===== src/rtl/register_pipe_pkg.sv =====
// register_pipe_pkg: shared defaults and the occupancy-count width helper for register_pipe
package register_pipe_pkg;
  localparam int DEF_WIDTH = 8;
  localparam int DEF_DEPTH = 2;
  function automatic int cnt_w(input int depth);
    return $clog2(depth + 1);
  endfunction
endpackage


===== src/rtl/register_pipe_stage.sv =====
// register_pipe_stage: one data+valid register of the pipe plus its ready-chain term
// clk_i/rst_n_i: clock, async active-low reset; en_i: advance allowed; clr_i: sync flush
// valid_i/data_i: beat from the previous stage; rdy_next_i: ready of the next stage
// valid_o/data_o: registered beat; rdy_o: this stage can take a beat this cycle
module register_pipe_stage
  import register_pipe_pkg::*;
#(
  parameter int WIDTH = DEF_WIDTH
) (
  input  logic             clk_i,
  input  logic             rst_n_i,
  input  logic             en_i,
  input  logic             clr_i,
  input  logic             valid_i,
  input  logic [WIDTH-1:0] data_i,
  input  logic             rdy_next_i,
  output logic             valid_o,
  output logic [WIDTH-1:0] data_o,
  output logic             rdy_o
);
  logic             valid_q, valid_d, ld;
  logic [WIDTH-1:0] data_q, data_d;
  always_comb begin
    rdy_o   = ~valid_q | rdy_next_i;
    ld      = en_i & rdy_o;
    valid_d = clr_i ? 1'b0 : ld ? valid_i : valid_q;
    // a bubble moving in clears valid but keeps the old data
    data_d  = clr_i ? '0 : (ld & valid_i) ? data_i : data_q;
  end
  always_ff @(posedge clk_i or negedge rst_n_i) begin
    if (!rst_n_i) begin
      valid_q <= 1'b0;
      data_q  <= '0;
    end else begin
      valid_q <= valid_d;
      data_q  <= data_d;
    end
  end
  assign valid_o = valid_q;
  assign data_o  = data_q;
endmodule


===== src/rtl/register_pipe.sv =====
// register_pipe: DEPTH-stage WIDTH-bit collapsing register pipeline with valid/ready, enable, flush and count
// iClk/iRstN: clock, async active-low reset; iEn: global enable; iClr: sync flush
// iValid/oReady/iData: upstream handshake; oValid/iReady/oData: downstream handshake
// oCount: number of occupied stages
module register_pipe
  import register_pipe_pkg::*;
#(
  parameter int WIDTH = DEF_WIDTH,
  parameter int DEPTH = DEF_DEPTH,
  parameter int CNT_W = cnt_w(DEPTH)
) (
  input  logic             iClk,
  input  logic             iRstN,
  input  logic             iEn,
  input  logic             iClr,
  input  logic             iValid,
  output logic             oReady,
  input  logic [WIDTH-1:0] iData,
  output logic             oValid,
  input  logic             iReady,
  output logic [WIDTH-1:0] oData,
  output logic [CNT_W-1:0] oCount
);
  logic             run, push, pop;
  logic [DEPTH-1:0] valid, in_valid;
  logic [DEPTH:0]   rdy;
  logic [WIDTH-1:0] data [DEPTH];
  logic [WIDTH-1:0] in_data [DEPTH];
  logic [CNT_W-1:0] cnt_q, cnt_d;
  // iRstN is folded in so oReady reads 0 throughout reset
  assign run    = iRstN & iEn & ~iClr;
  assign rdy[DEPTH] = iReady;
  assign oReady = run & rdy[0];
  assign oValid = run & valid[DEPTH-1];
  assign oData  = data[DEPTH-1];
  assign push   = iValid & oReady;
  assign pop    = oValid & iReady;
  for (genvar k = 0; k < DEPTH; k++) begin : g_stage
    if (k == 0) begin : g_head
      assign in_valid[k] = iValid;
      assign in_data[k]  = iData;
    end else begin : g_body
      assign in_valid[k] = valid[k-1];
      assign in_data[k]  = data[k-1];
    end
    register_pipe_stage #(.WIDTH(WIDTH)) u_stage (
      .clk_i     (iClk),
      .rst_n_i   (iRstN),
      .en_i      (run),
      .clr_i     (iClr),
      .valid_i   (in_valid[k]),
      .data_i    (in_data[k]),
      .rdy_next_i(rdy[k+1]),
      .valid_o   (valid[k]),
      .data_o    (data[k]),
      .rdy_o     (rdy[k])
    );
  end
  always_comb cnt_d = iClr ? '0 : cnt_q + CNT_W'(push) - CNT_W'(pop);
  always_ff @(posedge iClk or negedge iRstN) begin
    if (!iRstN) cnt_q <= '0;
    else        cnt_q <= cnt_d;
  end
  assign oCount = cnt_q;
  a_count: assert property (@(posedge iClk) disable iff (!iRstN) cnt_q == CNT_W'($countones(valid)));
endmodule


===== config.mk =====
export PLATFORM = ihp-sg13g2
export DESIGN_NAME = register_pipe
export DESIGN_NICKNAME = d
export VERILOG_FILES = /design/src/rtl/register_pipe_pkg.sv /design/src/rtl/register_pipe_stage.sv /design/src/rtl/register_pipe.sv
export SDC_FILE = /design/constraint.sdc
export NUM_CORES = 1
export LEC_CHECK = 0
export ABC_CLOCK_PERIOD_IN_PS = 900
export BUFFER_PORTS_ARGS = -buffer_cell sg13g2_buf_2
export CAP_MARGIN = 0
export CORE_AREA = 17 17 80 83
export DETAILED_ROUTE_END_ITERATION = 8
export DIE_AREA = 0 0 97 100
export PLACE_DENSITY = 0.81
export SLEW_MARGIN = 20
export SYNTH_ARGS = -nofsm -noshare
export SYNTH_HDL_FRONTEND = slang
export SYNTH_SLANG_ARGS = --single-unit

===== constraint.sdc =====
create_clock -name iClk -period 0.9 [get_ports iClk]
set_clock_uncertainty 0.1 [all_clocks]
set_input_delay 0.09 -clock iClk [delete_from_list [all_inputs] [get_ports iClk]]
set_output_delay 0.09 -clock iClk [all_outputs]
set_load 0.005 [all_outputs]

==> metrics.log, run 1 <==
INFO  metric routedLengthmetal2 = 1950 microns
INFO  metric syn-mean-instance-area = 17.9 sq um
INFO  metric die_w = 97 microns
INFO  metric grt-ovfl-total = 0
INFO  metric final_hold_viol_count = 0
INFO  metric cts_made_buffers = 5
INFO  metric synth_top_area_frac = 0.543
INFO  metric slew_violations = 0
INFO  metric synth_area_leader_cell = sg13g2_dfrbpq_1
INFO  metric cp.buffers_inverters = 3
INFO  metric synth.yosys.seq_area_share = 0.543
INFO  metric fin_tns_setup = -1.54 ns
INFO  metric synth_cell_types = 22
INFO  metric netlist_area = 1800 sq um
INFO  metric wl_per_cell = 22.5 microns
INFO  metric wire_length_of_the_first_global_routing_pass = 5060 microns
INFO  metric cts_max_level = 2
INFO  metric tritoncts = built
INFO  metric ys_top_cells_by_count = 20 x sg13g2_dfrbpq_1, 10 x sg13g2_buf_1, 10 x sg13g2_inv_1, 10 x sg13g2_nor2b_1, 10 x sg13g2_nor3_1
INFO  metric yosysMostFrequentCell = sg13g2_dfrbpq_1
INFO  metric final.period_utilization = 1.13
INFO  metric gp_congestion = 0.477
INFO  metric rows = 16
INFO  metric core_region_area = 3770 sq um
INFO  metric yosys_register_bits = 20
INFO  metric crit_path_top_delay_cell = sg13g2_dfrbpq_2
INFO  metric place_hpwl = 2370 microns
INFO  metric yosys_warnings = 1
INFO  metric grt_max_degree = 9
INFO  metric globalRouteTotalUtil = 0.0495
INFO  metric final_core_util = 0.608
INFO  metric cts_sinks = 20
INFO  metric vias = 779
INFO  metric design.final.nets = 157
INFO  metric die-height = 100 microns
INFO  metric design.die.area = 9700 sq um
INFO  metric setup_viol_count_final = 20
INFO  metric arrival_time_of_data_at_the_critical_path_endpoint = 0.83 ns
INFO  metric worst-slew-pin-transition = 0.224 ns
INFO  metric detailed_routing_iterations_pass_1 = 4
INFO  metric cts_max_path_buffers = 2
INFO  metric category_of_the_worst_setup_path_launch_point = register
INFO  metric synth_ff_type = sg13g2_dfrbpq_1
INFO  metric clk_transition_reported_paths = 0.06 ns
INFO  metric post-layout-total-power = 1.68 mW
INFO  metric top_cell_family_by_delay_on_the_critical_path = buffers and inverters
INFO  metric number_of_max_fanout_violations_in_the_final_report = 0
INFO  metric irDropWorstVdd = 3870 uV
INFO  metric cp_max_fo = 3
INFO  metric maxClockFrequency = 982 MHz
INFO  metric drt-vias-per-instance = 5.41
INFO  metric worstSetupEndpointType = primary output
INFO  metric worst_skew_pair.late_latency = 0.18 ns
INFO  metric drv.max_cap_violation_count = 0
INFO  metric number_of_global_route_vias_before_repair = 846
INFO  metric slew_headroom = 0.911
INFO  metric route.metal4.wl = 34 microns
INFO  metric drive_gt1_frac = 0.354
INFO  metric drt_wirelength = 3230 microns
INFO  metric max_stage_delay = 0.20 ns
INFO  metric design.portCount = 26
INFO  metric initial_core_util = 0.478
INFO  metric violated_checks = setup timing
INFO  metric number_of_well_taps = 0
INFO  metric setup_crit_path_kind = register to primary output
INFO  metric insertedDiodeCount = 0
INFO  metric metal3_wire_len = 1250 microns
INFO  metric rsz_0062_raised_after_global_routing = true
INFO  metric final.setup.worst_slack = -0.118 ns
INFO  metric clockRootBuffer = sg13g2_buf_2
INFO  metric syn-instance-count = 101
INFO  metric number_of_antenna_violations_at_the_first_check_in_global_routing = 0
INFO  metric final.hold.worst_slack = 0.0469 ns
INFO  metric timing.critical_path.cells = buf_1, buf_8, nor2b_2, and2_1, buf_2
INFO  metric power_leakage = 106 nW
INFO  metric final_period_minus_worst_setup_slack = 1.02 ns
INFO  metric num-fill-cells = 195
INFO  metric status = complete, but fails checks
INFO  metric min_path_type = input pin to register
INFO  metric buffer_ports.inserted = 25
INFO  metric synth_nets = 115
INFO  metric power_per_cell_area = 734 nW/um^2
INFO  metric area_growth_syn_to_layout = 27.2%
INFO  metric detail_route.drc_violations = 0
INFO  metric drt_iter0_markers = 33
INFO  metric cp.required = 0.71 ns
INFO  metric drtAntennaViolNets = 0
INFO  metric post_synth_main_area_contributors = sg13g2_dfrbpq_1 54%, sg13g2_mux2_1 8.0%, sg13g2_a21o_1 5.6%, sg13g2_nor2b_1 5.0%, sg13g2_nor3_1 5.0%
[what timing repair did]
action / CTS / global route
pin swaps: 10 / 2
hold endpoints to repair: 2 / 0
setup buffers: 0 / 1
gates cloned: 0 / 0
resized for setup: 10 / 7
setup endpoints to repair: 19 / 20
hold buffers: 1 / 0
[cells in the final DEF, fill, tap and decap left out]
cell type / count
sg13g2_nand2b_2: 1
sg13g2_dlygate4sd3_1: 1
sg13g2_a21oi_1: 2
sg13g2_o21ai_1: 3
sg13g2_and2_1: 2
sg13g2_buf_4: 1
sg13g2_and3_1: 3
sg13g2_mux2_1: 8
sg13g2_dfrbpq_1: 19
sg13g2_nand2b_1: 1
sg13g2_nand3b_1: 1
sg13g2_buf_2: 31
sg13g2_dfrbpq_2: 1
sg13g2_a22oi_1: 1
sg13g2_nor2b_2: 3
sg13g2_nand3_1: 2
sg13g2_buf_1: 19
sg13g2_nor3_2: 9
sg13g2_nor2b_1: 8
sg13g2_buf_8: 3
sg13g2_nor3_1: 1
sg13g2_nor2_2: 1
sg13g2_a21o_1: 8
sg13g2_nor2_1: 3
sg13g2_xor2_1: 1
sg13g2_inv_1: 9
sg13g2_inv_2: 1
sg13g2_nand2_1: 1
[where the power goes]
| group | internal, mW | total (mW) | switching, mW |
|---|---|---|---|
| combinational | 0.0684 | 0.128 | 0.0597 |
| clock | 0.148 | 0.331 | 0.183 |
| sequential | 1.22 | 1.22 | 0.00756 |
[worst reg2reg max path: stages (launching register included)]
cell	delay (ns)
sg13g2_dfrbpq_2	0.20
sg13g2_nand2b_2	0.07
sg13g2_o21ai_1	0.16
sg13g2_buf_8	0.13
sg13g2_mux2_1	0.16
sg13g2_nor2b_1	0.08
[area by class of cell]
class | count | area, sq um | area share
clock buffer | 8 | 67.1 | 0.0293
timing repair buffer | 47 | 454 | 0.198
multi-input combinational | 59 | 735 | 0.320
sequential | 20 | 982 | 0.428
inverter | 10 | 56.2 | 0.0245
[logic make-up after synthesis]
| logic type | count (synthesis) | synth area share |
|---|---|---|
| simple gates | 36 | 0.189 |
| buf+inv | 22 | 0.0916 |
| compound gates | 14 | 0.0875 |
| flops | 20 | 0.543 |
| mux | 8 | 0.0805 |
| xor+xnor | 1 | 0.00805 |
[worst paths after layout]
| path | startpoint | slack, ns | depth (start not counted) | endpoint |
|---|---|---|---|---|
| hold reg to reg | g_stage[1].u_stage.data_o[5] | 0.23 | 1 | g_stage[1].u_stage.data_o[5] |
| min in group asynchronous | iRstN | 0.23 | 2 | g_stage[0].u_stage.data_o[2] |
| setup reg to reg | g_stage[1].u_stage.valid_o | -0.11 | 5 | g_stage[0].u_stage.data_o[5] |
| max in group asynchronous | iRstN | 0.18 | 4 | g_stage[1].u_stage.data_o[4] |
| setup / recovery | g_stage[1].u_stage.valid_o | -0.12 | 5 | oValid |
| hold / removal | iClr | 0.05 | 4 | g_stage[1].u_stage.valid_o |
[state kept, by name, summed over array words and instances, names as in the netlist]
name / cells
g_stage.u_stage.valid_o: 2
oCount: 2
g_stage.u_stage.data_o: 16
[routing by layer]
metal,track usage,part of all wire,up-vias
Metal2,0.135,0.60,344
Metal3,0.0725,0.39,8
Metal5,0,0,-
Metal1,-,-,427
Metal4,0,0.011,0
[through the flow]
step	area (sq um)	setup slack (ns)	cells
after CTS	2240	-0.0913	143
after detailed placement	2090	-0.0956	134
after floorplan	1810	-0.0205	101
after global placement	2090	-0.0620	134
final	2290	-0.118	144
after global routing	2290	-0.201	144
(Power assumes the default switching activity.)
==> run 2: changes to the inputs <==
Settings changed: SKIP_LAST_GASP set to 1.
==> run 2 against run 1 <==
Compared with the run above:
- the flow still finishes with violations (setup timing)
- clock power barely moved
- cell count stayed put
- clock-buffer cell count unchanged
==> metrics.log, run 2 (same netlist as run 1, synthesis figures left out) <==
INFO  metric status = complete, but fails checks
INFO  metric violated_checks = setup timing
INFO  metric slew_headroom = 0.911 (unchanged)
INFO  metric final.period_utilization = 1.13 (unchanged)
INFO  metric cts_max_level = 2 (unchanged)
INFO  metric insertedDiodeCount = 0 (unchanged)
INFO  metric wl_per_cell = 22.5 microns (unchanged)
INFO  metric grt-ovfl-total = 0 (unchanged)
INFO  metric maxClockFrequency = 982 MHz (unchanged)
INFO  metric drv.max_cap_violation_count = 0 (unchanged)
INFO  metric max_stage_delay = 0.20 ns (about the same)
INFO  metric number_of_max_fanout_violations_in_the_final_report = 0 (unchanged)
INFO  metric drt_wirelength = 3230 microns (unchanged)
INFO  metric worstSetupEndpointType = primary output
INFO  metric number_of_global_route_vias_before_repair = 846 (unchanged)
INFO  metric layout_common_cells = 31 x sg13g2_buf_2, 19 x sg13g2_buf_1, 19 x sg13g2_dfrbpq_1
INFO  metric final.setup.worst_slack = -0.118 ns (unchanged)
INFO  metric drt-vias-per-instance = 5.42 (+0.13%)
INFO  metric area_growth_syn_to_layout = 27.2% (unchanged)
INFO  metric largest_reg_flops = 16 (unchanged)
INFO  metric wire_length_of_the_first_global_routing_pass = 5060 microns (unchanged)
INFO  metric timing.critical_path.cells = buf_1, buf_8, nor2b_2, and2_1, buf_2
INFO  metric cts_max_path_buffers = 2 (unchanged)
INFO  metric multi_input_comb_area = 735 sq um (unchanged)
INFO  metric detailed_routing_iterations_pass_1 = 4 (unchanged)
INFO  metric design.portCount = 26 (unchanged)
INFO  metric place_hpwl = 2370 microns (unchanged)
INFO  metric detail_route.drc_violations = 0 (unchanged)
INFO  metric tritoncts = built
INFO  metric setup_crit_path_kind = register to primary output
INFO  metric die_w = 97 microns (unchanged)
INFO  metric number_of_antenna_violations_at_the_first_check_in_global_routing = 0 (unchanged)
INFO  metric die-height = 100 microns (unchanged)
INFO  metric design_area = 2290 sq um (unchanged)
INFO  metric setup_viol_count_final = 20 (unchanged)
INFO  metric category_of_the_worst_setup_path_launch_point = register
INFO  metric power_leakage = 106 nW (about the same)
INFO  metric cp.buffers_inverters = 3 (unchanged)
INFO  metric irDropWorstVdd = 3880 uV (about the same)
INFO  metric final_hold_viol_count = 0 (unchanged)
INFO  metric buffer_ports.inserted = 25 (unchanged)
INFO  metric cts_made_buffers = 5 (unchanged)
INFO  metric gp_congestion = 0.477 (unchanged)
INFO  metric drtAntennaViolNets = 0 (unchanged)
INFO  metric clockRootBuffer = sg13g2_buf_2
INFO  metric cp.required = 0.71 ns (about the same)
INFO  metric clk_transition_reported_paths = 0.06 ns (about the same)
INFO  metric cts_sinks = 20 (unchanged)
INFO  metric rows = 16 (unchanged)
INFO  metric final_period_minus_worst_setup_slack = 1.02 ns (unchanged)
INFO  metric mostFrequentLayoutCell = sg13g2_buf_2
INFO  metric power_per_cell_area = 734 nW/um^2 (about the same)
INFO  metric design.die.area = 9700 sq um (unchanged)
INFO  metric drive_gt1_frac = 0.354 (unchanged)
INFO  metric grt_max_degree = 9 (unchanged)
INFO  metric rsz_0062_raised_after_global_routing = true
INFO  metric final-instance-count-excl-fill = 144 (unchanged)
INFO  metric drt_iter0_markers = 33 (unchanged)
INFO  metric arrival_time_of_data_at_the_critical_path_endpoint = 0.83 ns (about the same)
INFO  metric dp_slack = -0.0956 ns (unchanged)
INFO  metric slew_violations = 0 (unchanged)
INFO  metric vias = 780 (+0.13%)
INFO  metric globalRouteTotalUtil = 0.0495 (unchanged)
INFO  metric crit_path_top_delay_cell = sg13g2_dfrbpq_2
INFO  metric top_cell_family_by_delay_on_the_critical_path = buffers and inverters
INFO  metric placed_cells = 134 (unchanged)
INFO  metric number_of_well_taps = 0 (unchanged)
INFO  metric initial_core_util = 0.478 (unchanged)
INFO  metric num-fill-cells = 195 (unchanged)
INFO  metric post-layout-total-power = 1.68 mW (about the same)
INFO  metric postPlaceCellArea = 2090 sq um (unchanged)
INFO  metric worst_skew_pair.late_latency = 0.18 ns (about the same)
INFO  metric design.final.nets = 157 (unchanged)
INFO  metric regArea = 982 sq um (unchanged)
INFO  metric min_path_type = input pin to register
INFO  metric worst-slew-pin-transition = 0.224 ns (unchanged)
INFO  metric cp_max_fo = 3 (unchanged)
INFO  metric core_region_area = 3770 sq um (unchanged)
run 2: final cells by class:
type	instances	share of cell area
inverter	10	0.0245
sequential	20	0.428
timing repair buffer	47	0.198
clock buffer	8	0.0293
multi-input combinational	59	0.320
run 2: timing repair:
action	4_1_cts	5_1_grt
gates resized for setup	10	7
hold buffers	1	0
setup endpoints to repair	19	20
endpoints found under the hold margin	2	0
setup buffers	0	1
pin swaps	10	1
run 2: routing by layer:
metal | part of all wire | routed length, microns | global-route usage | vias to the layer above
Metal5 | 0 | 0 | 0 | -
Metal4 | 0.011 | 34 | 0 | 0
Metal1 | - | - | - | 427
Metal3 | 0.39 | 1260 | 0.0725 | 8
Metal2 | 0.60 | 1940 | 0.135 | 345
run 2: final timing paths:
path | cells after the start | from | to | slack (ns)
worst max register to register | 5 | g_stage[1].u_stage.valid_o | g_stage[0].u_stage.data_o[5] | -0.11
min in group asynchronous | 2 | iRstN | g_stage[0].u_stage.data_o[2] | 0.23
worst min register to register | 1 | g_stage[1].u_stage.data_o[1] | g_stage[1].u_stage.data_o[1] | 0.22
max in group asynchronous | 4 | iRstN | g_stage[1].u_stage.data_o[4] | 0.18
worst min-delay path | 4 | iClr | g_stage[1].u_stage.valid_o | 0.05
worst max-delay path | 5 | g_stage[1].u_stage.valid_o | oValid | -0.12
run 2: metrics by stage:
| stage | hold WS, ns | TNS (ns) | util |
|---|---|---|---|
| CTS | 0.0283 | -1.20 | 0.594 |
| finish | 0.0469 | -1.56 | 0.608 |
| detailed placement | 0.163 | -1.41 | 0.554 |
| global route | 0.0357 | -2.88 | 0.608 |
| global placement | 0.162 | -0.849 | 0.554 |
| floorplan | 0.0870 | -0.164 | - |
run 2: report_power, final:
part | switching [mW] | internal (mW) | total, mW
Sequential | 0.00756 | 1.22 | 1.22
Combinational | 0.0598 | 0.0684 | 0.128
Clock | 0.183 | 0.148 | 0.331
Total | 0.250 | 1.43 | 1.68
run 2: worst register-to-register path: cells and delay by family, from the launching register on:
kind	cells	stage delay [ns]
compound gates	1	0.16
simple gates	2	0.15
mux	1	0.16
buf+inv	1	0.13
flops	1	0.20
==> run 3: changes to the inputs <==
Settings changed: CORE_AREA 17 17 80 83 to not set, CORE_MARGIN set to 17, CORE_UTILIZATION set to 40, DIE_AREA 0 0 97 100 to not set, PLACE_DENSITY 0.81 to 0.73.
==> run 3 against run 2 <==
Compared with the run above:
- worst setup slack better by 0.032 ns
- register-to-register slack better by 0.02 ns
- cell area down 0.16%
- the flow still finishes with violations (setup timing)
- global-route usage down 0.83 points
- critical path depth up 1
- non-clock buffer count unchanged
- die area up 5.5%
- fmax up 3.2%
- clock-buffer cell count unchanged
- cell count unchanged
- power down 0.52%
- sequential power about the same
==> metrics.log, run 3 (same netlist as run 1, synthesis figures left out) <==
INFO  metric grt_max_degree = 9 (unchanged)
INFO  metric placed_cells = 133 (-0.75%)
INFO  metric power_leakage = 135 nW (+27%)
INFO  metric wire_length_of_the_first_global_routing_pass = 4650 microns (-8.1%)
INFO  metric max_stage_delay = 0.20 ns (about the same)
INFO  metric worst-slew-pin-transition = 0.229 ns (+0.00483 ns)
INFO  metric final_period_minus_worst_setup_slack = 0.986 ns (-0.0321 ns)
INFO  metric worstSetupEndpointType = register
INFO  metric category_of_the_worst_setup_path_launch_point = register
INFO  metric critical_path.reg2reg.endpoint = g_stage[1].u_stage.data_o[1]
INFO  metric drive_gt1_frac = 0.375 (+0.0208)
INFO  metric fin_tns_setup = -1.08 ns (+0.478 ns)
INFO  metric buffer_ports.inserted = 25 (unchanged)
INFO  metric cp_max_fo = 8 (+5)
INFO  metric top_cell_family_by_delay_on_the_critical_path = simple AND/OR/NAND/NOR gates
INFO  metric final.period_utilization = 1.10 (-0.0356)
INFO  metric min_path_type = input pin to register
INFO  metric die_w = 101 microns (+4.3%)
INFO  metric insertedDiodeCount = 0 (unchanged)
INFO  metric mostFrequentLayoutCell = sg13g2_buf_2
INFO  metric cp.buffers_inverters = 2 (-1)
INFO  metric drt-vias-per-instance = 5.38 (-0.64%)
INFO  metric design.final.nets = 157 (unchanged)
INFO  metric routedLengthmetal2 = 1800 microns (-7.5%)
INFO  metric area_growth_syn_to_layout = 27.0%
INFO  metric r2r.worst_path.cells = 6 (+1)
INFO  metric crit_path_top_delay_cell = sg13g2_dfrbpq_2
INFO  metric irDropWorstVdd = 5070 uV (+31%)
INFO  metric maxClockFrequency = 1010 MHz (+3.2%)
INFO  metric final.hold.worst_slack = 0.0539 ns (+0.00707 ns)
INFO  metric arrival_time_of_data_at_the_critical_path_endpoint = 0.96 ns (+0.13 ns)
INFO  metric worst_skew_pair.late_latency = 0.19 ns (about the same)
INFO  metric slew_violations = 0 (unchanged)
INFO  metric cp-startpoint = g_stage[1].u_stage.valid_o
INFO  metric initial_core_util = 0.421 (-0.0572)
INFO  metric final.setup.worst_slack = -0.0864 ns (+0.0321 ns)
INFO  metric detailed_routing_iterations_pass_1 = 4 (unchanged)
INFO  metric cts_max_level = 2 (unchanged)
INFO  metric crit_path_end = g_stage[1].u_stage.data_o[1]
INFO  metric violated_checks = setup timing
INFO  metric vias = 775 (-0.64%)
INFO  metric status = complete, but fails checks
INFO  metric final-instance-count-excl-fill = 144 (unchanged)
INFO  metric drt_wirelength = 3020 microns (-6.7%)
INFO  metric design.die.area = 10200 sq um (+5.5%)
INFO  metric route.metal4.wl = 41 microns (+21%)
INFO  metric num-fill-cells = 247 (+27%)
INFO  metric grt-ovfl-total = 0 (unchanged)
INFO  metric metal3_wire_len = 1180 microns (-6.3%)
INFO  metric drtAntennaViolNets = 0 (unchanged)
INFO  metric globalRouteTotalUtil = 0.0412 (-0.00825)
INFO  metric die-height = 101 microns (+1.1%)
INFO  metric place_hpwl = 2350 microns (-0.66%)
INFO  metric rsz_0062_raised_after_global_routing = true
INFO  metric number_of_well_taps = 0 (unchanged)
INFO  metric setup_viol_count_final = 19 (-5.0%)
INFO  metric final_hold_viol_count = 0 (unchanged)
INFO  metric rows = 17 (+1)
INFO  metric r2r_start = g_stage[1].u_stage.valid_o
INFO  metric detail_route.drc_violations = 0 (unchanged)
INFO  metric number_of_global_route_vias_before_repair = 769 (-9.1%)
INFO  metric number_of_max_fanout_violations_in_the_final_report = 0 (unchanged)
INFO  metric setup_crit_path_kind = register to register
INFO  metric cts_made_buffers = 5 (unchanged)
INFO  metric timing.critical_path.cells = nand2b_2, buf_2, nand3_1, buf_4, nor3_2, a21o_1
INFO  metric drv.max_cap_violation_count = 0 (unchanged)
INFO  metric clk_transition_reported_paths = 0.06 ns (about the same)
INFO  metric slew_headroom = 0.909 (-0.00193)
INFO  metric layout_common_cells = 34 x sg13g2_buf_2, 18 x sg13g2_dfrbpq_1, 17 x sg13g2_buf_1
INFO  metric design.portCount = 26 (unchanged)
INFO  metric largest_reg_flops = 16 (unchanged)
INFO  metric wl_per_cell = 21.0 microns (-6.7%)
INFO  metric critical_path_cell_count = 6 (+1)
INFO  metric power_per_cell_area = 731 nW/um^2 (-0.36%)
INFO  metric cts_max_path_buffers = 2 (unchanged)
INFO  metric cp.required = 0.87 ns (+0.16 ns)
INFO  metric worst-r2r-setup-slack = -0.09 ns (+0.02 ns)
INFO  metric gp_congestion = 0.474 (-0.80%)
INFO  metric core_region_area = 4290 sq um (+14%)
INFO  metric number_of_antenna_violations_at_the_first_check_in_global_routing = 0 (unchanged)
INFO  metric dp_slack = -0.0955 ns (+0.000136 ns)
INFO  metric drt_iter0_markers = 41 (+24%)
INFO  metric cts_sinks = 20 (unchanged)
INFO  metric clockRootBuffer = sg13g2_buf_2
INFO  metric tritoncts = built
==> run 3: worst min path at each step <==
stage                   from                      endpoint  cells past startpoint
finish              iData[4]  g_stage[0].u_stage.data_o[4]                      3
global route        iData[4]  g_stage[0].u_stage.data_o[4]                      3
CTS                     iClr    g_stage[1].u_stage.valid_o                      4
detailed placement      iClr                     oCount[1]                      2
global placement        iClr                     oCount[1]                      2
floorplan              iRstN  g_stage[0].u_stage.data_o[0]                      0
==> run 3: report_power, final <==
part | total [mW] | switching [mW] | internal [mW]
logic | 0.125 | 0.0584 | 0.0666
clock network | 0.325 | 0.177 | 0.147
registers | 1.22 | 0.00679 | 1.22
total | 1.67 | 0.242 | 1.43
==> run 3: layout make-up <==
class | count | area [sq um] | area share
Timing Repair Buffer | 47 | 443 | 0.193
Inverter | 10 | 54.4 | 0.0238
Clock buffer | 8 | 67.1 | 0.0293
Multi-Input combinational cell | 59 | 742 | 0.324
Sequential cell | 20 | 983 | 0.429
==> run 3: repair_timing <==
action | 4_1_cts | 5_1_grt
pin swaps | 7 | 8
resized for setup | 14 | 6
endpoints found under the hold margin | 1 | 0
setup endpoints to repair | 19 | 21
hold buffers | 1 | 0
cloned | 0 | 0
setup buffers | 1 | 1
==> run 3: metal layers <==
layer	up-vias	track usage	part of all wire
Metal3	14	0.0557	0.39
Metal2	335	0.118	0.60
Metal1	426	-	-
Metal4	0	0	0.014
Metal5	-	0	0
==> run 3: tightest hold or removal path, stage by stage <==
cell and delay, ns:
sg13g2_buf_2 0.06, sg13g2_mux2_1 0.10, sg13g2_nor2b_1 0.06
==> run 3: through the flow <==
stage | util | power, mW | area, sq um
3_3_place_gp | 0.485 | 1.36 | 2080
5_1_grt | 0.534 | 1.73 | 2290
2_1_floorplan | - | 1.30 | 1810
6_report | 0.534 | 1.67 | 2290
3_5_place_dp | 0.485 | 1.36 | 2080
4_1_cts | 0.526 | 1.68 | 2250
